==> src/rtl/fetch_btb_stage.sv <==
// Instruction-fetch stage: PC register, direct-mapped BTB next-PC prediction, IF/ID register.
// Define FETCH_BTB_EN to build the BTB; without it the stage always predicts pc+4.
module fetch_btb_stage #(
    parameter logic [31:0] RESET_PC     = 32'h0000_0000,
    parameter int unsigned BTB_IDX_BITS = 4
) (
    input  logic        clk,
    input  logic        rst,
    input  logic        pipeline_en,
    input  logic        pipeline_flush,
    input  logic [31:0] ex_redirect_pc,
    input  logic        ex_update_valid,
    input  logic [31:0] ex_update_pc,
    input  logic        ex_update_taken,
    input  logic [31:0] ex_update_target,
    output logic [31:0] imem_addr,
    input  logic [31:0] imem_rdata,
    output logic [31:0] id_pc,
    output logic [31:0] id_instruction,
    output logic        id_pred_taken,
    output logic [31:0] id_pred_target,
    output logic        id_valid
);

    localparam logic [31:0] NOP_INSN = 32'h0000_0013;

    logic [31:0] pc_q, pc_d;
    logic [31:0] id_pc_q, id_pc_d;
    logic [31:0] id_instruction_q, id_instruction_d;
    logic        id_pred_taken_q, id_pred_taken_d;
    logic [31:0] id_pred_target_q, id_pred_target_d;
    logic        id_valid_q, id_valid_d;

    logic        pred_taken;
    logic [31:0] pred_target;

`ifdef FETCH_BTB_EN
    localparam int unsigned BTB_ENTRIES = 1 << BTB_IDX_BITS;
    localparam int unsigned TAG_W       = 30 - BTB_IDX_BITS;

    logic              btb_valid_q  [BTB_ENTRIES];
    logic              btb_valid_d  [BTB_ENTRIES];
    logic [TAG_W-1:0]  btb_tag_q    [BTB_ENTRIES];
    logic [TAG_W-1:0]  btb_tag_d    [BTB_ENTRIES];
    logic [31:0]       btb_target_q [BTB_ENTRIES];
    logic [31:0]       btb_target_d [BTB_ENTRIES];
    logic [1:0]        btb_state_q  [BTB_ENTRIES];
    logic [1:0]        btb_state_d  [BTB_ENTRIES];

    logic [BTB_IDX_BITS-1:0] lk_idx, up_idx;
    logic [TAG_W-1:0]        lk_tag, up_tag;
    logic                    up_hit;
    logic [1:0]              unused_up_lsb;

    assign lk_idx        = pc_q[BTB_IDX_BITS+1:2];
    assign lk_tag        = pc_q[31:BTB_IDX_BITS+2];
    assign up_idx        = ex_update_pc[BTB_IDX_BITS+1:2];
    assign up_tag        = ex_update_pc[31:BTB_IDX_BITS+2];
    assign unused_up_lsb = ex_update_pc[1:0];
    assign up_hit        = btb_valid_q[up_idx] && (btb_tag_q[up_idx] == up_tag);

    // Lookup reads the registered array, so a same-cycle update is seen only after the edge.
    assign pred_taken  = btb_valid_q[lk_idx] && (btb_tag_q[lk_idx] == lk_tag) && btb_state_q[lk_idx][1];
    assign pred_target = btb_target_q[lk_idx];

    always_comb begin
        btb_valid_d  = btb_valid_q;
        btb_tag_d    = btb_tag_q;
        btb_target_d = btb_target_q;
        btb_state_d  = btb_state_q;
        if (ex_update_valid) begin
            if (up_hit) begin
                if (ex_update_taken) begin
                    btb_target_d[up_idx] = ex_update_target;
                    case (btb_state_q[up_idx])
                        2'b00:   btb_state_d[up_idx] = 2'b01;
                        2'b01:   btb_state_d[up_idx] = 2'b11;
                        default: btb_state_d[up_idx] = 2'b10;
                    endcase
                end else begin
                    case (btb_state_q[up_idx])
                        2'b10:   btb_state_d[up_idx] = 2'b11;
                        2'b11:   btb_state_d[up_idx] = 2'b01;
                        default: btb_state_d[up_idx] = 2'b00;
                    endcase
                end
            end else if (ex_update_taken) begin
                btb_valid_d[up_idx]  = 1'b1;
                btb_tag_d[up_idx]    = up_tag;
                btb_target_d[up_idx] = ex_update_target;
                btb_state_d[up_idx]  = 2'b11;
            end
        end
    end

    always_ff @(posedge clk or posedge rst) begin
        if (rst) begin
            for (int unsigned i = 0; i < BTB_ENTRIES; i++) begin
                btb_valid_q[i]  <= 1'b0;
                btb_tag_q[i]    <= '0;
                btb_target_q[i] <= '0;
                btb_state_q[i]  <= 2'b00;
            end
        end else begin
            btb_valid_q  <= btb_valid_d;
            btb_tag_q    <= btb_tag_d;
            btb_target_q <= btb_target_d;
            btb_state_q  <= btb_state_d;
        end
    end
`else
    logic unused_ex_update;

    assign pred_taken       = 1'b0;
    assign pred_target      = '0;
    assign unused_ex_update = ^{ex_update_valid, ex_update_pc, ex_update_taken, ex_update_target};
`endif

    always_comb begin
        pc_d             = pc_q;
        id_pc_d          = id_pc_q;
        id_instruction_d = id_instruction_q;
        id_pred_taken_d  = id_pred_taken_q;
        id_pred_target_d = id_pred_target_q;
        id_valid_d       = id_valid_q;
        if (pipeline_flush) begin
            pc_d             = ex_redirect_pc;
            id_pc_d          = ex_redirect_pc;
            id_instruction_d = NOP_INSN;
            id_pred_taken_d  = 1'b0;
            id_pred_target_d = '0;
            id_valid_d       = 1'b0;
        end else if (pipeline_en) begin
            pc_d             = pred_taken ? pred_target : pc_q + 32'd4;
            id_pc_d          = pc_q;
            id_instruction_d = imem_rdata;
            id_pred_taken_d  = pred_taken;
            id_pred_target_d = pred_taken ? pred_target : '0;
            id_valid_d       = 1'b1;
        end
    end

    always_ff @(posedge clk or posedge rst) begin
        if (rst) begin
            pc_q             <= RESET_PC;
            id_pc_q          <= '0;
            id_instruction_q <= NOP_INSN;
            id_pred_taken_q  <= 1'b0;
            id_pred_target_q <= '0;
            id_valid_q       <= 1'b0;
        end else begin
            pc_q             <= pc_d;
            id_pc_q          <= id_pc_d;
            id_instruction_q <= id_instruction_d;
            id_pred_taken_q  <= id_pred_taken_d;
            id_pred_target_q <= id_pred_target_d;
            id_valid_q       <= id_valid_d;
        end
    end

    assign imem_addr      = pc_q;
    assign id_pc          = id_pc_q;
    assign id_instruction = id_instruction_q;
    assign id_pred_taken  = id_pred_taken_q;
    assign id_pred_target = id_pred_target_q;
    assign id_valid       = id_valid_q;

endmodule
==> config.mk <==
export PLATFORM = ihp-sg13g2
export DESIGN_NAME = fetch_btb_stage
export DESIGN_NICKNAME = d
export VERILOG_FILES = /design/src/rtl/fetch_btb_stage.sv
export SDC_FILE = /design/constraint.sdc
export NUM_CORES = 1
export LEC_CHECK = 0
export ABC_AREA = 1
export BUFFER_PORTS_ARGS = -buffer_cell sg13g2_buf_2
export CAP_MARGIN = 20
export CORE_MARGIN = 17
export CORE_UTILIZATION = 47
export DETAILED_ROUTE_END_ITERATION = 6
export GPL_TIMING_DRIVEN = 0
export HOLD_SLACK_MARGIN = 0.05
export PLACE_DENSITY_LB_ADDON = 0.15
export SKIP_LAST_GASP = 1
export SLEW_MARGIN = 20
export SYNTH_ARGS = -nofsm -noshare
export SYNTH_HDL_FRONTEND = slang
export SYNTH_SLANG_ARGS = --single-unit
==> constraint.sdc <==
create_clock -name clk -period 3.2 [get_ports clk]
set_input_delay 0.64 -clock clk [delete_from_list [all_inputs] [get_ports clk]]
set_output_delay 0.64 -clock clk [all_outputs]
set_load 0.01 [all_outputs]
After elaboration in Yosys (flattened, before gate mapping)

Index checks and enable logic that the tools add are counted.

Output and inout bits: 130
Bits in registers: 130
Bits of input ports: 134
Logic and storage cells: 20

Multiplexer cells: 12
Add/sub/neg operators: 1
Reductions and logical operators: 1

Operators with widths:

| kind                                           | number |
|---|---|
| two-way mux 32 bit                             | 8 |
| adder 32 x 3 -> 32 bit (second input constant) | 1 |
| two-way mux 1 bit                              | 4 |
| nonzero test 2 bit                             | 1 |

Logic depth before layout (Yosys ltp)

Gate-level depths: netlist of the first run.

Depth in word-level cells: 3
Gate-level depth with buffers: 14

Worst setup path before layout of the first run

Ideal clock, no wire load.

Path type: reg-to-reg
From: register pc_q[3] (netlist: imem_addr[3])
To: register pc_q[31] (netlist: imem_addr[31])
Slack: 0.831 ns
Arrival: 2.252 ns
Clock period less this slack: 2.369 ns
Setup time: 0.117 ns
Buffers on the path: 0
Stages on the path, launching flop included: 15
Path through: dfrbpq_1 -> nand2_2 -> nor3_2 -> nand4_1 -> nor3_2 -> nand4_1 -> nor3_2 -> nand4_1 -> nor3_2 -> nand4_1 -> nor3_2 -> nand3_1 -> nand2_1 -> nand3_1 -> nand2_1

Cells in the longest elaborated chain, start to end: 3

Ends and longest elaborated chain:

| item                     | RTL line | text |
|---|---|---|
| start: declaration       | 27       | `logic [31:0] pc_q, pc_d;` |
| start signal: assignment | 152      | `pc_q <= pc_d;` |
| adder 32 x 3 -> 32 bit   | 134      | `pc_d = pred_taken ? pred_target : pc_q + 32'd4;` |
| two-way mux 32 bit       | 133      | `end else if (pipeline_en) begin` |
| two-way mux 32 bit       | 126      | `if (pipeline_flush) begin` |

No other way between the ends. The select of a mux whose other input is x is not followed.
A chain may end at the register's enable or synchronous reset.

Worst setup path in the final report of the first run

From: register pc_q[2] (netlist: imem_addr[2])
To: register pc_q[31] (netlist: imem_addr[31])

The elaborated chain is that of the path after synthesis.

==> flow_summary.yaml, run 1 <==
floorplanning:
  row_count: 34
  dieArea_mm2: 0.02801
  die_h_um: 167.4
  dieWidth_um: 167.4
  core-area_mm2: 0.01709
  ioPinCount: 264
  taps: 0
  start_util_pct: 48.93
routing:
  metal3WireLength_mm: 9.695
  routed_wl_mm: 21.94
  routedWlPerCell_um: 26.95
  wl_metal4_um: 594
  highest_layer: "Metal4"
  drtPass1Iterations: 4
  via_count: 4425
  detail_route.vias_per_cell: 5.436
  first_iter_violations: 253
  drc_errors: 0
  drtAntennaViolNets: 0
  wl_metal2_mm: 11.65
cts:
  ctsResizeCount: 0
  path_clk_slew_ps: 40
  cts_max_level: 4
  numCtsBuffers: 17
  cts.sinks: 97
  root_buffer: "buf_4"
  insertion_delay_ps: 340
  cts_tree: "built"
  cts_max_path_buffers: 2
synth:
  syn-cell-area_mm2: 0.008361
  syn_inst: 541
  ys_ff_latch: 97
  yosys_warnings: 1
  yosysUniqueCellTypes: 23
  syn_avg_cell_area_um2: 15.45
  ys_seq_area_share_pct: 56.84
sta:
  finalSetupTns_ps: 0
  maxSlewViolCount: 0
  tightest_slew_ps: 360.8
  rsz0062_at_grt: "false"
  whs_ps: 297.7
  hold_viol: 0
  fin_crit_sh_pct: 91.54
  slew_headroom_pct: 85.61
  drv_fanout: 1
  skew_ps: 4.451
  setup_viol: 0
  fin_crit_ps: 2929
  fmax_mhz: 341.4
global_route:
  overflow: 0
  grt_start_max_net_pins: 17
  grt_pass1_vias: 4580
  grt_first_pass_wirelength_mm: 32.92
  antenna_found_initial: 0
  grt_use_total_pct: 10.47
setup_path:
  crit_required_ps: 3420
  cp_slowest_cell: "nand4_1"
  reg2reg_slack_ps: 270
  start_kind: "flip-flop"
  arrival_ps: 3150
  cp_cell_sequence: "nand2_2 > nor3_2 > nand4_1 > nor3_2 > nand4_1 > nor3_2 > nand4_1 > nor3_2 > nand4_1 > buf_4 > nor3_2 > buf_8 > nand3_1 > nand2_1 > nand3_1 > nand2_1"
  worstPathMaxFanout: 8
  worst_setup_path_end_kind: "flip-flop"
  r2r_cells: 16
  path_common_cell: "nor3_2"
  reg2reg_to: "imem_addr[31]"
  cpPeakStageDelay_ps: 370
  worstSetupPathType: "reg -> reg"
  reg2reg_from: "imem_addr[2]"
pwr:
  peakVddDrop_uv: 2823
  power_mw: 2.860
  p_leak_nw: 447.2
  powerDensity_mw_per_mm2: 262.3
min_path:
  hold_depth: 2
  worstHoldPathType: "reg -> reg"
  worstHoldStart: "id_instruction[0]"
  worstHoldEndpoint: "id_instruction[0]"
final_layout:
  drive_gt1_share_pct: 23.22
  num_antenna_cells: 0
  area_growth_pct: 30.40
  layoutNonFillerInstCount: 814
  seqCellArea_mm2: 0.004752
  fillers: 907
  multi_input_area_mm2: 0.002745
  fin_nets: 935
flow_run:
  max_cap_violations: 0
run_status:
  violations: "max-fanout violations"
  status: "finished, violations left"
place:
  portBuffers: 163
  dp_cells: 778
  post-dp-hpwl_mm: 17.46
  finalWeightedCongestion: 0.5586
## what timing repair did
action / in CTS / in global routing
setup buffers: 0 / 4
endpoints found under the setup margin: 0 / 6
hold buffers: 0 / 0
## report_power, final
| group | total (mW) | internal [mW] | switching, mW |
|---|---|---|---|
| clock network | 0.716 | 0.392 | 0.324 |
| registers | 1.81 | 1.75 | 0.0525 |
| logic | 0.338 | 0.141 | 0.196 |
## worst max path at each step
stage / from / endpoint / slack (ps)
finish: imem_addr[2] / imem_addr[31] / 270
global route: imem_addr[2] / imem_addr[31] / 40
CTS: imem_addr[2] / imem_addr[28] / 150
detailed placement: imem_addr[2] / imem_addr[31] / 160
global placement: rst / id_pc[15] / -20
floorplan: rst / id_instruction[0] / 680
## synthesized netlist by cell type
master | instances | share of area (%)
nand2_1 | 101 | 8.8
tielo | 1 | 0.087
a21oi_1 | 37 | 4.0
a221oi_1 | 1 | 0.17
a22oi_1 | 19 | 2.5
buf_4 | 1 | 0.17
nand2_2 | 1 | 0.13
nor2b_1 | 2 | 0.22
inv_1 | 80 | 5.2
dfrbpq_1 | 97 | 57
nand2b_1 | 1 | 0.11
nand3_1 | 19 | 2.1
buf_1 | 56 | 4.9
nor4_1 | 3 | 0.39
nand4_1 | 6 | 0.78
nor2_1 | 22 | 1.9
o21ai_1 | 68 | 7.4
nor3_1 | 4 | 0.43
nand3b_1 | 1 | 0.15
xnor2_1 | 8 | 1.4
nor3_2 | 5 | 0.98
mux2_1 | 4 | 0.87
a21o_1 | 4 | 0.61
## routing by layer
layer | vias to the layer above | track usage [%]
Metal5 | - | 0
Metal2 | 2028 | 26.57
Metal1 | 2308 | -
Metal3 | 89 | 16.21
Metal4 | 0 | 0.3890
## layout make-up
class                   count  share of cell area (%)
clock buffers              17                   3.595
clock inverters            15                  0.7489
plain buffers              57                   3.861
flip-flops and latches     97                   43.58
tie cells                  33                   2.197
inverters                  80                   3.994
multi-input cells         306                   25.18
repair buffers            209                   16.84
## per-stage QoR
stage	setup WS, ps	util (%)	cell area (um^2)
after floorplan	680.5	-	8593
after global placement	-23.21	58.94	10070
final	270.9	63.80	10900
after global routing	44.29	63.80	10900
after detailed placement	160.9	60.72	10380
after CTS	148.8	63.50	10850
## cell families (layout without fill, tap and decap cells)
kind of cell              count (synthesis)  count (layout)  share of synthesized area [%]
AOI/OAI and AO/OA                       129             129                          14.64
xor gates and xnor gates                  8               8                          1.389
buffers and inverters                   137             378                          10.24
DFF                                      97              97                          56.84
muxes                                     4               4                         0.8681
other                                     1              33                        0.08681
and+or+nand+nor                         165             165                          15.93
## cell usage in the layout (no fill, tap or decap), types with 5 or more instances in the layout
cell      netlist  layout
a21oi_1        37      37
a22oi_1        19      19
buf_1          56     100
buf_2           0     163
buf_8           0      17
dfrbpq_1       97      97
inv_1          80      95
nand2_1       101     101
nand3_1        19      19
nand4_1         6       6
nor2_1         22      22
nor3_2          5       5
o21ai_1        68      68
tielo           1      33
xnor2_1         8       8
## worst max-delay path: cells and delay by family, from the launching register on
| kind | cells | cell delay, ps |
|---|---|---|
| buf+inv | 2 | 240 |
| flops | 1 | 240 |
| simple gates | 14 | 2330 |
## state kept, by name (all words and copies together), names as in the netlist
| name | cells |
|---|---|
| id_instruction | 32 |
| id_pc | 32 |
| imem_addr | 32 |
| id_valid | 1 |
Note: power is estimated with default switching activity, not from simulation.
==> inputs of run 2 (changes only) <==
--- a/config.mk
+++ b/config.mk
@@ -5,11 +5,10 @@
 export SDC_FILE = /design/constraint.sdc
 export NUM_CORES = 1
 export LEC_CHECK = 0
-export ABC_AREA = 1
 export BUFFER_PORTS_ARGS = -buffer_cell sg13g2_buf_2
 export CAP_MARGIN = 20
 export CORE_MARGIN = 17
-export CORE_UTILIZATION = 47
+export CORE_UTILIZATION = 48
 export DETAILED_ROUTE_END_ITERATION = 6
 export GPL_TIMING_DRIVEN = 0
 export HOLD_SLACK_MARGIN = 0.05
==> run 2 against run 1 <==
Effect of this change:
- the run still ends with max-fanout violations unresolved
- combinational power rose by 12%
- cell count shrank 5.4%
- first-iteration DRC count fell by 7.1%
- critical path type is now in -> reg
==> flow_summary.yaml, run 2 <==
sta:
  setup_viol: 0
  hold_viol: 0
  fin_crit_sh_pct: 55.77
  finalSetupTns_ps: 0
  drv_fanout: 1
  skew_ps: 7.346
  fin_crit_ps: 1785
  maxSlewViolCount: 0
  slew_headroom_pct: 85.36
  fmax_mhz: 560.3
  tightest_slew_ps: 367.0
  whs_ps: 296.6
  rsz0062_at_grt: "false"
  setup_slack_ps: 1415
floorplanning:
  ioPinCount: 264
  dieWidth_um: 169.1
  dieArea_mm2: 0.02859
  taps: 0
  core-area_mm2: 0.01778
  row_count: 35
  die_h_um: 169.1
  start_util_pct: 49.27
pwr:
  p_leak_nw: 472.7
  peakVddDrop_uv: 6467
  powerDensity_mw_per_mm2: 256.2
routing:
  routed_wl_mm: 22.05
  detail_route.vias_per_cell: 5.518
  routedWlPerCell_um: 28.63
  drc_errors: 0
  via_count: 4249
  drtPass1Iterations: 4
  first_iter_violations: 235
  drtAntennaViolNets: 0
min_path:
  hold_depth: 2
  worstHoldPathType: "reg -> reg"
  worstHoldEndpoint: "id_instruction[26]"
  worstHoldStart: "id_instruction[26]"
setup_path:
  arrival_ps: 1980
  reg2reg_to: "imem_addr[28]"
  crit_required_ps: 3400
  reg2reg_from: "imem_addr[6]"
  worstPathMaxFanout: 8
  worstSetupPathType: "in -> reg"
  worst_setup_path_end_kind: "flip-flop"
  r2r_cells: 7
  reg2reg_slack_ps: 1620
  start_kind: "input port"
global_route:
  antenna_found_initial: 0
  overflow: 0
  grt_start_max_net_pins: 17
  grt_use_total_pct: 10.36
  grt_first_pass_wirelength_mm: 33.04
  grt_pass1_vias: 4617
final_layout:
  layoutNonFillerInstCount: 770
  mostFrequentLayoutCell: "buf_2"
  drive_gt1_share_pct: 25.06
  fin_nets: 891
  area_growth_pct: 28.67
  fin_area_mm2: 0.01127
  final_cell_mix: "buf_2 (167), buf_1 (104), dfrbpq_1 (97), nand2_1 (72), a21oi_1 (62)"
  fillers: 920
  num_antenna_cells: 0
cts:
  cts_max_level: 4
  cts.sinks: 97
  cts_max_path_buffers: 2
  cts.hold.buffers_added: 0
  ctsResizeCount: 0
  cts_setup_buffers: 0
  path_clk_slew_ps: 40
  numCtsBuffers: 17
  cts_tree: "built"
  insertion_delay_ps: 340
  root_buffer: "buf_4"
synth:
  yosysUniqueCellTypes: 31
  synth_top_cell_area_share_pct: 54.25
  synth_compound_area_share_pct: 8.926
  ys.flop_type: "dfrbpq_1"
  syn-cell-area_mm2: 0.008760
  synth_xor_area_share_pct: 3.977
  syn_inst: 498
  synthMuxAreaShare_pct: 9.942
  ys_ff_latch: 97
  yosysMostFrequentCell: "dfrbpq_1"
  ys_seq_area_share_pct: 54.25
  synth_comb_area_leader: "simple AND/OR/NAND/NOR gates"
  syn_avg_cell_area_um2: 17.59
  yosys_warnings: 1
  yosys.area_share.simple_pct: 15.72
  yosys-top-cells-area: "dfrbpq_1 (54%), mux2_1 (9.9%), a21oi_1 (6.4%)"
  yosysTopAreaCell: "dfrbpq_1"
  yosys-top-cells-count: "dfrbpq_1 (97), nand2_1 (72), a21oi_1 (62)"
place:
  dp_cells: 738
  finalWeightedCongestion: 0.5620
  portBuffers: 163
  place_area_mm2: 0.01080
  post-dp-hpwl_mm: 17.91
  pre_cts_ws_ps: 1058
flow_run:
  max_cap_violations: 0
run_status:
  status: "finished, violations left"
  violations: "max-fanout violations"
## run 2: cell types whose count changed after synthesis, moves of 9 or more
cell / previous run / this run
o21ai_1: 68 / 15
a22oi_1: 19 / 4
nand3_1: 19 / 9
a21oi_1: 37 / 62
nand4_1: 6 / 18
inv_1: 80 / 15
nand2_1: 101 / 72
mux2_1: 4 / 48
xor2_1: 0 / 9
## run 2: worst max path at each step
stage	startpoint	endpoint	slack, ps
floorplan	rst	id_instruction[0]	680
global placement	rst	imem_addr[12]	-3
CTS	pipeline_en	imem_addr[30]	1410
global route	pipeline_en	imem_addr[30]	1260
detailed placement	pipeline_en	imem_addr[30]	1060
finish	pipeline_en	imem_addr[30]	1420
## run 2: final cells by class
class | instances | area [um^2] | area share, %
Multi-Input combinational cell | 318 | 3378 | 29.97
Buffer | 67 | 540.7 | 4.797
Clock buffer | 17 | 391.9 | 3.477
Tie cell | 33 | 239.5 | 2.125
Sequential cell | 97 | 4752 | 42.16
Clock inverter | 15 | 81.65 | 0.7244
Inverter | 15 | 81.65 | 0.7244
Timing Repair Buffer | 208 | 1805 | 16.02
## run 2: cells by family (layout without fill, tap and decap cells)
kind of cell / count (synthesis) / count (layout)
AND/OR/NAND/NOR: 162 / 162
flip-flops: 97 / 97
AO/OA/AOI/OAI: 84 / 84
buffers and inverters: 82 / 322
multiplexers: 48 / 48
XOR/XNOR: 24 / 24
other: 1 / 33
## run 2: where the power goes
group,internal (mW),switching [mW]
Clock,0.392,0.325
Sequential,1.74,0.0542
Combinational,0.183,0.197
## run 2: worst max-delay path: stages
cell,delay [ps]
buf_2,60
buf_2,80
buf_1,160
buf_1,120
buf_1,180
buf_1,170
buf_1,260
nand4_1,150
a221oi_1,160
## run 2: routing by layer
layer   routed length (um)  track usage (%)  vias to the layer above
Metal5                   0                0                        -
Metal4                 546           0.1751                        0
Metal3                9594            15.79                       71
Metal2               11910            26.75                     1952
Metal1                   -                -                     2226
## run 2: metrics by stage
stage | power (mW) | utilization, %
6_report | 2.887 | 63.39
3_5_place_dp | 2.186 | 60.72
5_1_grt | 2.989 | 63.39
3_3_place_gp | 2.170 | 58.89
2_1_floorplan | 2.006 | -
4_1_cts | 2.900 | 63.39
==> inputs of run 3 (changes only) <==
--- a/config.mk
+++ b/config.mk
@@ -5,10 +5,11 @@
 export SDC_FILE = /design/constraint.sdc
 export NUM_CORES = 1
 export LEC_CHECK = 0
+export ABC_AREA = 1
 export BUFFER_PORTS_ARGS = -buffer_cell sg13g2_buf_2
 export CAP_MARGIN = 20
 export CORE_MARGIN = 17
-export CORE_UTILIZATION = 48
+export CORE_UTILIZATION = 43
 export DETAILED_ROUTE_END_ITERATION = 6
 export GPL_TIMING_DRIVEN = 0
 export HOLD_SLACK_MARGIN = 0.05
==> constraint.sdc (replaced) <==
create_clock -name clk -period 1.45 [get_ports clk]
set_input_delay 0.29 -clock clk [delete_from_list [all_inputs] [get_ports clk]]
set_output_delay 0.29 -clock clk [all_outputs]
set_load 0.01 [all_outputs]
==> run 3 against run 2 <==
Effect of this change:
- the run ends with max-fanout violations, negative setup slack unresolved
- die area grew 5.2%
- sequential share of layout area shrank 0.70 points
- sequential power grew 120%
- combinational power grew 100%
- via count grew 6.2%
- worst setup slack lost 2100 ps
- routed wire length grew 2.1%
- register-to-register slack lost 2300 ps
- largest cell class unchanged
- highest routed layer is now Metal5
==> flow_summary.yaml, run 3 (synthesis results as in run 1) <==
global_route:
  grt_pass1_vias: 4721
  grt_first_pass_wirelength_mm: 34.31
  antenna_found_initial: 0
  grt_start_max_net_pins: 17
  overflow: 0
  grt_use_total_pct: 10.07
final_layout:
  mostFrequentLayoutCell: "buf_2"
  fillers: 1020
  fin_area_mm2: 0.01148
  drive_gt1_share_pct: 25.60
  num_antenna_cells: 0
  final_cell_mix: "buf_2 (171), buf_1 (110), nand2_1 (99), dfrbpq_1 (93), inv_1 (91)"
  area_growth_pct: 37.30
  seqCellArea_mm2: 0.004759
  multi_input_area_mm2: 0.002792
  fin_nets: 953
  postLayoutCoreUtil_pct: 60.81
sta:
  hold_viol: 0
  tightest_slew_ps: 257.7
  fin_crit_ps: 2127
  slew_headroom_pct: 89.72
  setup_viol: 15
  rsz0062_at_grt: "true"
  finalSetupTns_ps: -6862
  fmax_mhz: 470.1
  fin_crit_sh_pct: 146.7
  skew_ps: 5.924
  drv_fanout: 1
  setup_slack_ps: -677.4
  maxSlewViolCount: 0
setup_path:
  worstSetupPathType: "reg -> reg"
  start_kind: "flip-flop"
  worstPathMaxFanout: 6
  reg2reg_slack_ps: -680
  worst_setup_path_end_kind: "flip-flop"
  crit_required_ps: 1620
  arrival_ps: 2290
pwr:
  peakVddDrop_uv: 14330
  powerDensity_mw_per_mm2: 634.7
  power_mw: 7.286
  p_leak_nw: 533.8
cts:
  cts_max_path_buffers: 2
  path_clk_slew_ps: 30
  cts.hold.buffers_added: 0
  cts.sinks: 97
  cts_tree: "built"
  insertion_delay_ps: 290
  cts_max_level: 4
  numCtsBuffers: 17
  root_buffer: "buf_8"
run_status:
  status: "finished, violations left"
  violations: "max-fanout violations, negative setup slack"
routing:
  drtPass1Iterations: 4
  drc_errors: 0
  detail_route.vias_per_cell: 5.423
  drtAntennaViolNets: 0
  metal3WireLength_mm: 10.51
  wl_metal4_um: 714
  routed_wl_mm: 22.51
  first_iter_violations: 184
  via_count: 4512
  wl_metal2_mm: 11.25
  routedWlPerCell_um: 27.06
floorplanning:
  taps: 0
  row_count: 36
  start_util_pct: 44.29
  dieArea_mm2: 0.03008
  die_h_um: 173.4
  core-area_mm2: 0.01888
  ioPinCount: 264
  dieWidth_um: 173.4
place:
  finalWeightedCongestion: 0.5614
  portBuffers: 163
  post-dp-hpwl_mm: 17.38
  place_area_mm2: 0.01038
flow_run:
  max_cap_violations: 0
min_path:
  worstHoldPathType: "in -> reg"
-- run 3: cell types whose count changed in the layout (fill, tap and decap cells not counted), moves of 15 or more --
cell	delta
nand2_1	+27
buf_8	-15
inv_1	+61
a21oi_1	-25
a22oi_1	+15
mux2_1	-44
buf_16	+16
o21ai_1	+53
-- run 3: cell type report --
type                            count  area share, %
Timing Repair Buffer              227          17.34
Clock inverter                     15         0.7112
Sequential cell                    97          41.46
Inverter                           80          3.888
Tie cell                           33          2.086
Multi-Input combinational cell    306          24.32
Clock buffer                       17          6.528
Buffer                             57          3.667
-- run 3: timing repair --
| item | 4_1_cts | 5_1_grt |
|---|---|---|
| resized for setup | 4 | 15 |
| setup buffers | 35 | 10 |
| pin swaps | 14 | 11 |
| hold endpoints to repair | 0 | 0 |
| endpoints found under the setup margin | 20 | 44 |
-- run 3: critical path, cell delays in order, from the launching register on --
cell and delay, ps:
dfrbpq_2 190, nand2_2 60, nor3_2 90, nand4_1 110
buf_2 110, nor3_2 90, nand4_1 110, buf_2 110
nor3_2 100, nand4_1 180, nor3_2 130, nand4_1 110
buf_2 120, nor3_2 100, buf_8 110, buf_1 70
nand2_1 50, nand2_1 50, nand3_1 80, o21ai_1 50
-- run 3: routing by layer --
metal / track usage (%) / up-vias / part of all wire (%)
Metal1: - / 2345 / -
Metal2: 24.20 / 2030 / 50
Metal3: 16.82 / 130 / 47
Metal4: 0.1045 / 7 / 3.2
Metal5: 0 / - / 0.17
-- run 3: power by group --
group / internal [mW] / switching, mW
Clock: 1.68 / 0.847
Combinational: 0.319 / 0.441
Sequential: 3.88 / 0.115
-- run 3: metrics by stage --
step                      cells  hold WS (ps)  setup WS (ps)
after floorplan             573         267.9         -884.4
after global placement      736         278.5          -1429
after detailed placement    777         282.1          -1518
after CTS                   840         127.7         -754.3
after global routing        832         121.2         -867.3
final                       832         136.4         -677.4
-- run 3: worst paths after layout --
| kind | start | end | cells past startpoint |
|---|---|---|---|
| worst min-delay path | imem_rdata[0] | id_instruction[0] | 2 |
| worst max-delay path | imem_addr[3] | imem_addr[30] | 19 |
| min in group asynchronous | rst | id_pc[2] | 4 |
| worst max register to register | imem_addr[3] | imem_addr[30] | 19 |
| max in group asynchronous | rst | id_pc[25] | 6 |
| worst min register to register | id_instruction[0] | id_instruction[0] | 2 |
